$ cat src/rtl/controle_processador.sv
// -----------------------------------------------------------------------------
// controle_processador
//
// Multi-cycle control unit for the 8-bit processor datapath. Latches an
// instruction word from Entrada in T0 and sequences it through timing states
// T0..T3, producing the register-bank, bus-mux and ALU control strobes.
//
// Instruction word: op = IR[7:5], IR[4] reserved, X = IR[3:2] (destination),
// Y = IR[1:0] (source).
//   000 mv  Rx,Ry   001 mvi Rx,#D   010 add Rx,Ry   011 sub Rx,Ry
//   100 and Rx,Ry   101..111 nop
//
// Ports:
//   Clock    in   system clock, rising edge
//   Reset    in   synchronous active-high reset; forces every output to 0
//   Run      in   start request, sampled only in T0
//   Entrada  in   instruction word (T0) / immediate data (T1 of mvi)
//   IRin     out  instruction register load strobe
//   RegIn    out  one-hot register load enable
//   RegOut   out  one-hot register-to-bus select
//   DINout   out  selects Entrada onto the bus
//   Ain      out  load ALU operand register A
//   Gin      out  load ALU result register G
//   Gout     out  selects G onto the bus
//   AluOp    out  00 add, 01 sub, 10 and (nonzero only in T2)
//   Done     out  instruction retires this cycle
//   Estado   out  current timing state (T0=0 .. T3=3)
// -----------------------------------------------------------------------------
module controle_processador #(
  parameter int LARGURA  = 8,
  parameter int NUM_REGS = 4
) (
  input  logic                Clock,
  input  logic                Reset,
  input  logic                Run,
  input  logic [LARGURA-1:0]  Entrada,
  output logic                IRin,
  output logic [NUM_REGS-1:0] RegIn,
  output logic [NUM_REGS-1:0] RegOut,
  output logic                DINout,
  output logic                Ain,
  output logic                Gin,
  output logic                Gout,
  output logic [1:0]          AluOp,
  output logic                Done,
  output logic [1:0]          Estado
);

  typedef enum logic [1:0] {
    T0 = 2'd0,
    T1 = 2'd1,
    T2 = 2'd2,
    T3 = 2'd3
  } estado_t;

  typedef enum logic [2:0] {
    OP_MV   = 3'b000,
    OP_MVI  = 3'b001,
    OP_ADD  = 3'b010,
    OP_SUB  = 3'b011,
    OP_AND  = 3'b100,
    OP_NOP5 = 3'b101,
    OP_NOP6 = 3'b110,
    OP_NOP7 = 3'b111
  } opcode_t;

  estado_t            estado;
  logic [LARGURA-1:0] ir;

  opcode_t    op;
  logic [1:0] campo_x;
  logic [1:0] campo_y;
  logic       op_alu;

  assign op      = opcode_t'(ir[7:5]);
  assign campo_x = ir[3:2];
  assign campo_y = ir[1:0];
  assign op_alu  = (op == OP_ADD) || (op == OP_SUB) || (op == OP_AND);

  // IR[4] is reserved in the instruction format and never decoded.
  logic unused_ir4;
  assign unused_ir4 = ir[4];

  // 2-bit register field to one-hot select.
  function automatic logic [NUM_REGS-1:0] decodifica(input logic [1:0] campo);
    logic [NUM_REGS-1:0] um;
    um = '0;
    um[0] = 1'b1;
    return um << campo;
  endfunction

  // ---------------------------------------------------------------------------
  // State and instruction register
  // ---------------------------------------------------------------------------
  always_ff @(posedge Clock) begin
    if (Reset) begin
      estado <= T0;
      ir     <= '0;
    end else begin
      case (estado)
        T0: begin
          if (Run) begin
            ir     <= Entrada;
            estado <= T1;
          end
        end
        T1:      estado <= op_alu ? T2 : T0;
        T2:      estado <= T3;
        T3:      estado <= T0;
        default: estado <= T0;
      endcase
    end
  end

  // ---------------------------------------------------------------------------
  // Control outputs: Moore decode of (estado, IR) plus IRin = Run in T0.
  // Reset gates everything to zero, so an aborted instruction never shows Done.
  // ---------------------------------------------------------------------------
  always_comb begin
    IRin   = 1'b0;
    RegIn  = '0;
    RegOut = '0;
    DINout = 1'b0;
    Ain    = 1'b0;
    Gin    = 1'b0;
    Gout   = 1'b0;
    AluOp  = 2'b00;
    Done   = 1'b0;
    Estado = '0;

    if (!Reset) begin
      Estado = estado;
      case (estado)
        T0: begin
          IRin = Run;
        end

        T1: begin
          case (op)
            OP_MV: begin
              RegOut = decodifica(campo_y);
              RegIn  = decodifica(campo_x);
              Done   = 1'b1;
            end
            OP_MVI: begin
              DINout = 1'b1;
              RegIn  = decodifica(campo_x);
              Done   = 1'b1;
            end
            OP_ADD, OP_SUB, OP_AND: begin
              RegOut = decodifica(campo_x);
              Ain    = 1'b1;
            end
            default: begin
              Done = 1'b1;
            end
          endcase
        end

        // T2/T3 are only entered from an ALU opcode.
        T2: begin
          RegOut = decodifica(campo_y);
          Gin    = 1'b1;
          case (op)
            OP_SUB:  AluOp = 2'b01;
            OP_AND:  AluOp = 2'b10;
            default: AluOp = 2'b00;
          endcase
        end

        T3: begin
          Gout  = 1'b1;
          RegIn = decodifica(campo_x);
          Done  = 1'b1;
        end

        default: ;
      endcase
    end
  end

endmodule

$ cat config.mk
export PLATFORM = asap7
export DESIGN_NAME = controle_processador
export DESIGN_NICKNAME = d
export VERILOG_FILES = /design/src/rtl/controle_processador.sv
export SDC_FILE = /design/constraint.sdc
export NUM_CORES = 1
export LEC_CHECK = 0
export BUFFER_PORTS_ARGS = -buffer_cell BUFx2_ASAP7_75t_R
export CAP_MARGIN = 25
export CELL_PAD_IN_SITES_DETAIL_PLACEMENT = 0
export CELL_PAD_IN_SITES_GLOBAL_PLACEMENT = 2
export CORE_UTILIZATION = 29
export CORNER = BC
export CTS_CLUSTER_DIAMETER = 8
export DETAILED_ROUTE_END_ITERATION = 8
export GPL_TIMING_DRIVEN = 0
export PLACE_DENSITY_LB_ADDON = 0.25
export SLEW_MARGIN = 0
export SYNTH_ARGS = -nofsm -noshare
export SYNTH_HDL_FRONTEND = slang
export SYNTH_SLANG_ARGS = --single-unit
$ cat constraint.sdc
# times in ps, capacitances in fF
create_clock -name Clock -period 263 [get_ports Clock]
set_input_delay 0 -clock Clock [delete_from_list [all_inputs] [get_ports Clock]]
set_output_delay 0 -clock Clock [all_outputs]
set_load 3 [all_outputs]
==> results of run 1 <==
-- path summary, 6_finish.rpt --
path | to | slack [ps] | depth (start not counted)
hold / removal | ir[1] | 3 | 3
setup / recovery | RegOut[1] | 65 | 5
setup reg to reg | ir[1] | 113 | 4
hold reg to reg | ir[0] | 60 | 2
-- metal layers --
metal | GRT usage (%) | up-vias | routed length [um]
M7 | 0 | - | 0
M1 | - | 310 | -
M4 | 2.92 | 20 | 15
M2 | 9.02 | 352 | 72
M6 | 0 | 0 | 0
M5 | 1.74 | 0 | 10
M3 | 8.07 | 37 | 77
-- critical path, delay by kind of cell, from the launching register on --
kind            cells  cell delay (ps)
buf+inv             2               31
simple gates        1               21
compound gates      2               63
flops               1               53
-- cells in the final DEF, fill, tap and decap left out, types with 2 or more instances in the layout --
cell type | netlist | routed
NOR2x2 | 2 | 2
NOR2x1 | 2 | 2
AND2x2 | 7 | 7
AO32x1 | 4 | 4
BUFx2 | 1 | 40
DFFHQNx1 | 9 | 9
BUFx3 | 2 | 2
INVx1 | 9 | 9
OA211x2 | 9 | 9
AND3x1 | 6 | 6
NAND2x1 | 7 | 7
-- what timing repair did --
| action | 4_1_cts | 5_1_grt |
|---|---|---|
| endpoints found under the hold margin | 8 | 0 |
| hold buffers | 8 | 0 |
| setup buffers | 0 | 0 |
-- layout make-up --
cell class,count,area (um^2)
Inverter,9,0.394
Multi-Input combinational cell,44,4.55
Clock buffer,4,0.292
Tap cell,38,1.11
Fill cell,157,14.7
Timing Repair Buffer,35,2.55
Buffer,4,0.394
Sequential cell,9,2.62
-- logic make-up (layout without fill, tap and decap cells) --
| kind of cell | Yosys count | count (layout) |
|---|---|---|
| DFF | 9 | 9 |
| and+or+nand+nor | 28 | 28 |
| AOI/OAI and AO/OA | 16 | 16 |
| buffers and inverters | 13 | 52 |
-- registers in the layout, indices dropped and copies added (netlist names) --
name    flops
ir          7
estado      2
-- report_power, final --
group          switching, mW  internal (mW)  total [mW]
clock                 0.0179         0.0201      0.0380
sequential           0.00593         0.0574      0.0634
combinational         0.0186         0.0202      0.0388
total                 0.0425         0.0977       0.140
-- stage by stage --
stage,hold WS (ps),power [mW],cells,instance area [um^2],utilization [%]
after floorplan,7.12,0.0919,66,7.96,-
after global placement,22.4,0.101,131,11.0,41.5
after detailed placement,22.5,0.101,131,11.0,41.5
after CTS,2.60,0.141,143,11.9,44.8
after global routing,1.47,0.145,143,11.9,44.8
final,3.08,0.140,143,11.9,44.8
-- cells in the mapped netlist --
master and n:
AO21x1 1, NAND3x1 1, NAND2x1 7, AO32x1 4
AND2x2 7, INVx1 9, AND4x1 1, NOR2x2 2
DFFHQNx1 9, AO33x2 1, OA211x2 9, AND3x1 6
NOR2x1 2, OAI21x1 1, BUFx2 1, BUFx3 2
OR2x2 1, AND5x1 1, BUFx6f 1
==> run metrics, run 1 <==
DR vias 719; compound-gate portion of the synthesized area 23.4%; final worst slack 65.2 ps; Chip Height 7.24 um; CP max FO 8; CTS clk-pin slew, worst paths 13 ps; Mapped Area 7.96 um^2; CTS root buf BUFx2; final hold vios 0; Final GP Congestion 0.459; sequential fraction of the synthesis area 33.0%; relative slew slack 84.2%; Yosys warnings 1; proportion of layout cells with a drive suffix above 1 60.0%; Post-CTS Resized 0; ranking of synthesized cells by area DFFHQNx1, OA211x2, AND2x2; IO Port Bufs 27; Leak 7.31 nW; crit path time final 198 ps; worst hold path class input port to flip-flop; Avg Synthesized Cell Area 0.121 um^2; HPWL after detailed placement 140 um; data arrival time of the worst path 198 ps; Avg Vias per Cell 5.03; critical setup path kind flip-flop to output pin; Die X 7.24 um; FMAX 5050 MHz; die area 52.4 um^2; cell count after synthesis 66; hold wc startpoint Entrada[1]; synthesized flop and latch total 9; Core ar. 26.6 um^2; vias in the first global route 712; Residual DRC 0; CTS tree done; Final setup viols 0; maximum VDD drop 3.93 mV; XOR/XNOR Fraction of Synth Area 0%; H-tree levels 1; final setup TNS 0 ps; area share of the largest cell type after synthesis 33.0%; Crit path required time 263 ps; final period utilization 75.2%; actual slew at the worst max-slew pin 50.5 ps; Area Growth Syn to Fin 49.6%; RSZ-0062 raised after global routing false; clock skew 1.40 ps; DR WL/cell 1.23 um; largest family of logic cells by synthesized area simple AND/OR/NAND/NOR gates; largest area contributor in the synthesized netlist DFFHQNx1; maxcap violations 0; drt initial violations 13; CP Capture Type output pin; crit start category flip-flop; ANT nets after route 0; first-pass GRT wire length 292 um; Initial Util 29.9%; clk buf depth 2; worst skew pair latency 28 ps; post-synthesis adder-cell area fraction 0%; Detailed Routing Iterations Pass 1 2; Post-Place Worst Slack 96.9 ps; syn_nets 77; Detailed Route WL 176 um; power density over cell area 11800 nW/um^2; nets 117; CP Cell Sequence NOR2x2 -> OA211x2 -> BUFx6f -> AO33x2 -> BUFx2; # IOs 29; largest net degree at the start of global routing 11; # diodes 0; outcome finished, final reports clean; Simple-Gate Fraction of Synth Area 33.7%; RR Startpoint estado[0]; CTS Buf Count 3; Site Rows 19; total congestion overflow 0; Final Max Slew Viols 0; Worst path max stage delay 53 ps; TritonCTS Sinks 9; synth unique cells 19; total global-route track usage 4.40%; CP startpoint estado[0]; Slowest-stage cell, CP DFFHQNx1
Note: power is estimated with default switching activity, not from simulation.
==> inputs of run 2 (changes only) <==
CORE_UTILIZATION = 27   (was 29)
clock period = 185 ps   (was 263 ps; I/O delays follow)
==> run metrics, run 2 (synthesized netlist as in run 1, its figures left out) <==
final worst slack 6.58 ps; power density over cell area 19100 nW/um^2; final setup TNS 0 ps; M2 usage 9.51%; worst skew pair latency 29 ps; CTS Buf Count 3; H-tree levels 1; Worst Setup EP RegOut[1]; commonest non-fill, non-tap cell in the layout BUFx2; commonest cells after routing, fill and taps aside BUFx2, OA211x2, INVx1, AND2x2, NAND2x1; R2R Setup Slk 31 ps; Area Growth Syn to Fin 56.8%; Final GP Congestion 0.469; registers with the most flip-flops ir x7, estado x2; Initial Util 28.7%; max reg flops 7; CP startpoint ir[6]; Residual DRC 0; # IOs 29; total congestion overflow 0; CP max FO 6; TritonCTS Sinks 9; Inst Count DP 131; Filler Cells Inserted 168; FMAX 5600 MHz; ANT nets after route 0; DR vias 739; CTS tree done; total global-route track usage 4.37%; CP Capture Type output pin; crit path time final 178 ps; Core ar. 27.7 um^2; Register-to-Register Path Depth 5; Final Cell Area 12.5 um^2; outcome finished, final reports clean; Sw Share 27.5%; maximum VDD drop 8.34 mV; Chip Height 7.43 um; Post-Place Worst Slack 19.3 ps; IO Port Bufs 27; # diodes 0; GRT busiest layer M2; vias in the first global route 705; Combinational Power Share 25.8%; drt initial violations 31; DR WL/cell 1.29 um; RR Startpoint estado[0]; CTS clk-pin slew, worst paths 15 ps; actual slew at the worst max-slew pin 50.4 ps; HPWL after detailed placement 147 um; post-place instance area 11.0 um^2; clk buf depth 2; total power 0.238 mW; Slowest-stage cell, CP DFFHQNx2; first-pass GRT wire length 311 um; CP Cell Sequence INVx2 -> AND2x2 -> OA211x2 -> AO33x2 -> BUFx6f; Final setup viols 0; Crit path required time 185 ps; global-route track usage on M4 2.83%; clock skew 1.42 ps; nets 120; largest net degree at the start of global routing 11; critical setup path kind flip-flop to output pin; Worst path max stage delay 49 ps; final period utilization 96.4%; Int Power 0.172 mW; Seq pwr share 37.6%; RSZ-0062 raised after global routing false; CTS root buf BUFx2; crit start category flip-flop; Final Max Slew Viols 0; Most flops, register ir; die area 55.2 um^2; data arrival time of the worst path 178 ps; final hold vios 0; maxcap violations 0; Leak 8.15 nW; worst hold path class input port to flip-flop; relative slew slack 84.3%; Net Sw Power 0.0653 mW; Final Non-Filler Cells 146; Die X 7.43 um; M3 usage 7.46%; proportion of layout cells with a drive suffix above 1 65.7%; Clk pwr share 36.6%; Detailed Routing Iterations Pass 1 2; Avg Vias per Cell 5.06; worst r2r dst ir[1]; Detailed Route WL 188 um; hold wc startpoint Entrada[3]; Site Rows 19
## run 2: cell types whose count changed in the layout (fill, tap and decap cells not counted), moves of 2 or more
cell / previous run / this run
BUFx2: 40 / 38
DFFHQNx1: 9 / 6
DFFHQNx2: 0 / 3
BUFx3: 2 / 5
## run 2: power by group through the flow
| stage | logic, mW | clock network (mW) | registers [mW] |
|---|---|---|---|
| 5_1_grt | 0.0645 | 0.0900 | 0.0898 |
| 3_3_place_gp | 0.0520 | 0 | 0.0921 |
| 6_report | 0.0614 | 0.0869 | 0.0894 |
| 3_5_place_dp | 0.0521 | 0 | 0.0920 |
| 4_1_cts | 0.0612 | 0.0874 | 0.0893 |
| 2_1_floorplan | 0.0395 | 0 | 0.0911 |
## run 2: metal layers
layer  wire length, um  up-vias
M7                   0        -
M1                   -      316
M2                  79      371
M4                  16       15
M5                   9        0
M6                   0        0
M3                  83       37
## run 2: repair_timing
action,4_1_cts,5_1_grt
endpoints found under the setup margin,4,2
gates resized for setup,7,1
hold endpoints to repair,8,0
hold buffers,8,0
setup buffers,4,0
## run 2: worst max-delay path, delay by kind of cell (launching register included)
kind / cells / cell delay, ps
buffers and inverters: 2 / 21
AO/OA/AOI/OAI: 2 / 61
flip-flops: 1 / 49
AND/OR/NAND/NOR: 1 / 17
## run 2: how the worst min path moves through the flow
stage | slack, ps | cells after the start | endpoint
floorplan | 7 | 1 | Estado[1]
global placement | 22 | 2 | ir[6]
detailed placement | 22 | 2 | ir[7]
CTS | 1 | 3 | ir[3]
global route | 0.1 | 3 | ir[1]
finish | 2 | 3 | ir[3]
## run 2: cell type report
| type | count | area (um^2) | share of cell area (%) |
|---|---|---|---|
| well taps | 38 | 1.11 | 8.88 |
| multi-input cells | 44 | 4.56 | 36.6 |
| flip-flops and latches | 9 | 2.67 | 21.4 |
| inverters | 9 | 0.408 | 3.27 |
| clock buffers | 4 | 0.452 | 3.62 |
| plain buffers | 3 | 0.306 | 2.45 |
| repair buffers | 39 | 2.97 | 23.8 |
## run 2: per-stage QoR
step           utilization, %  hold slack, ps
4_1_cts                  44.8            1.12
3_3_place_gp             39.8            22.4
6_report                 45.1            1.59
2_1_floorplan               -            7.12
5_1_grt                  45.1           0.135
3_5_place_dp             39.8            22.5
==> inputs of run 3 (changes only) <==
CORE_UTILIZATION = 24   (was 27)
clock period = 150 ps   (was 185 ps; I/O delays follow)
==> run metrics, run 3 (synthesized netlist as in run 1, its figures left out) <==
clock skew 1.28 ps; largest net degree at the start of global routing 10; worst hold path class input port to flip-flop; maximum VDD drop 7.37 mV; maxcap violations 0; worst skew pair latency 28 ps; ANT nets after route 0; Initial Util 24.5%; FF+latch area 2.67 um^2; final period utilization 116%; CTS tree done; H-tree levels 1; relative slew slack 86.9%; CTS root buf BUFx2; Final Max Slew Viols 0; Hold Slack 2.36 ps; crit start category flip-flop; die area 60.2 um^2; CTS clk-pin slew, worst paths 13 ps; final setup TNS -177 ps; critical setup path kind flip-flop to output pin; Filler Cells Inserted 184; first-pass GRT wire length 349 um; Residual DRC 0; CTS Buf Count 3; CP max FO 5; Final GP Congestion 0.471; power density over cell area 18700 nW/um^2; Site Rows 21; area of the multi-input gates 4.87 um^2; outcome complete, but fails checks; Inst Count DP 135; actual slew at the worst max-slew pin 42.0 ps; TritonCTS Sinks 9; violated checks negative setup slack; max reg flops 7; # diodes 0; total power 0.279 mW; DR vias 846; data arrival time of the worst path 174 ps; Avg Vias per Cell 5.16; commonest non-fill, non-tap cell in the layout BUFx2; final hold vios 0; Final setup viols 14; # IOs 29; proportion of layout cells with a drive suffix above 1 71.3%; CP Capture Type output pin; vias in the first global route 853; Post-Place Worst Slack -15.4 ps; FMAX 5730 MHz; drt initial violations 12; commonest cells after routing, fill and taps aside BUFx2, BUFx3, BUFx6f, OA211x2; nets 134; total congestion overflow 0; Detailed Routing Iterations Pass 1 2; Detailed Route WL 207 um; Leak 11.4 nW; HPWL after detailed placement 148 um; registers with the most flip-flops ir x7, estado x2; Area Growth Syn to Fin 87.5%; Die X 7.76 um; Crit path required time 150 ps; crit path time final 174 ps; IO Port Bufs 27; Core ar. 32.5 um^2; total global-route track usage 4.61%; DR WL/cell 1.26 um; Chip Height 7.76 um; Final Non-Filler Cells 164; Most flops, register ir; final worst slack -24.5 ps; RSZ-0062 raised after global routing true; clk buf depth 2
run 3: layer usage:
layer | vias up | GRT usage (%) | routed length (um)
M1 | 343 | - | -
M4 | 21 | 2.31 | 18
M7 | - | 0 | 0
M6 | 0 | 0 | 0
M5 | 0 | 2.18 | 14
M2 | 428 | 9.16 | 75
M3 | 54 | 9.05 | 98
run 3: final timing paths:
check / from / depth (start not counted) / endpoint / slack [ps]
max: ir[6] / 5 / RegOut[1] / -24
min: Entrada[5] / 3 / ir[5] / 2
max reg2reg: ir[7] / 6 / estado[1] / -2
min reg2reg: ir[0] / 2 / ir[0] / 60
run 3: timing repair:
action,in CTS,in global routing
pin swaps,7,2
hold endpoints to repair,8,0
gates cloned,0,1
setup endpoints to repair,12,17
setup buffers,15,3
gates resized for setup,35,9
hold buffers,8,0
run 3: critical path: stages (launching register included):
cell and delay [ps]:
DFFHQNx2 49, INVx2 7, AND2x2 17, OA211x2 26, AO33x2 32, BUFx6f 14
run 3: report_power, final:
group	total, mW	switching, mW	internal (mW)
clock network	0.0677	0.0325	0.0353
logic	0.101	0.0418	0.0588
registers	0.111	0.00942	0.101
run 3: final cells by class:
| class | instances | area share, % |
|---|---|---|
| inverters | 9 | 2.93 |
| well taps | 42 | 8.20 |
| multi-input cells | 44 | 32.6 |
| flip-flops and latches | 9 | 17.9 |
| plain buffers | 3 | 2.44 |
| clock buffers | 4 | 1.95 |
| repair buffers | 53 | 34.0 |
run 3: through the flow:
stage                     instance area [um^2]  util (%)
final                                     14.9      46.0
after global routing                      14.9      46.0
after CTS                                 14.3      44.1
after detailed placement                  11.2      34.4
after global placement                    11.2      34.4
after floorplan                           7.98         -
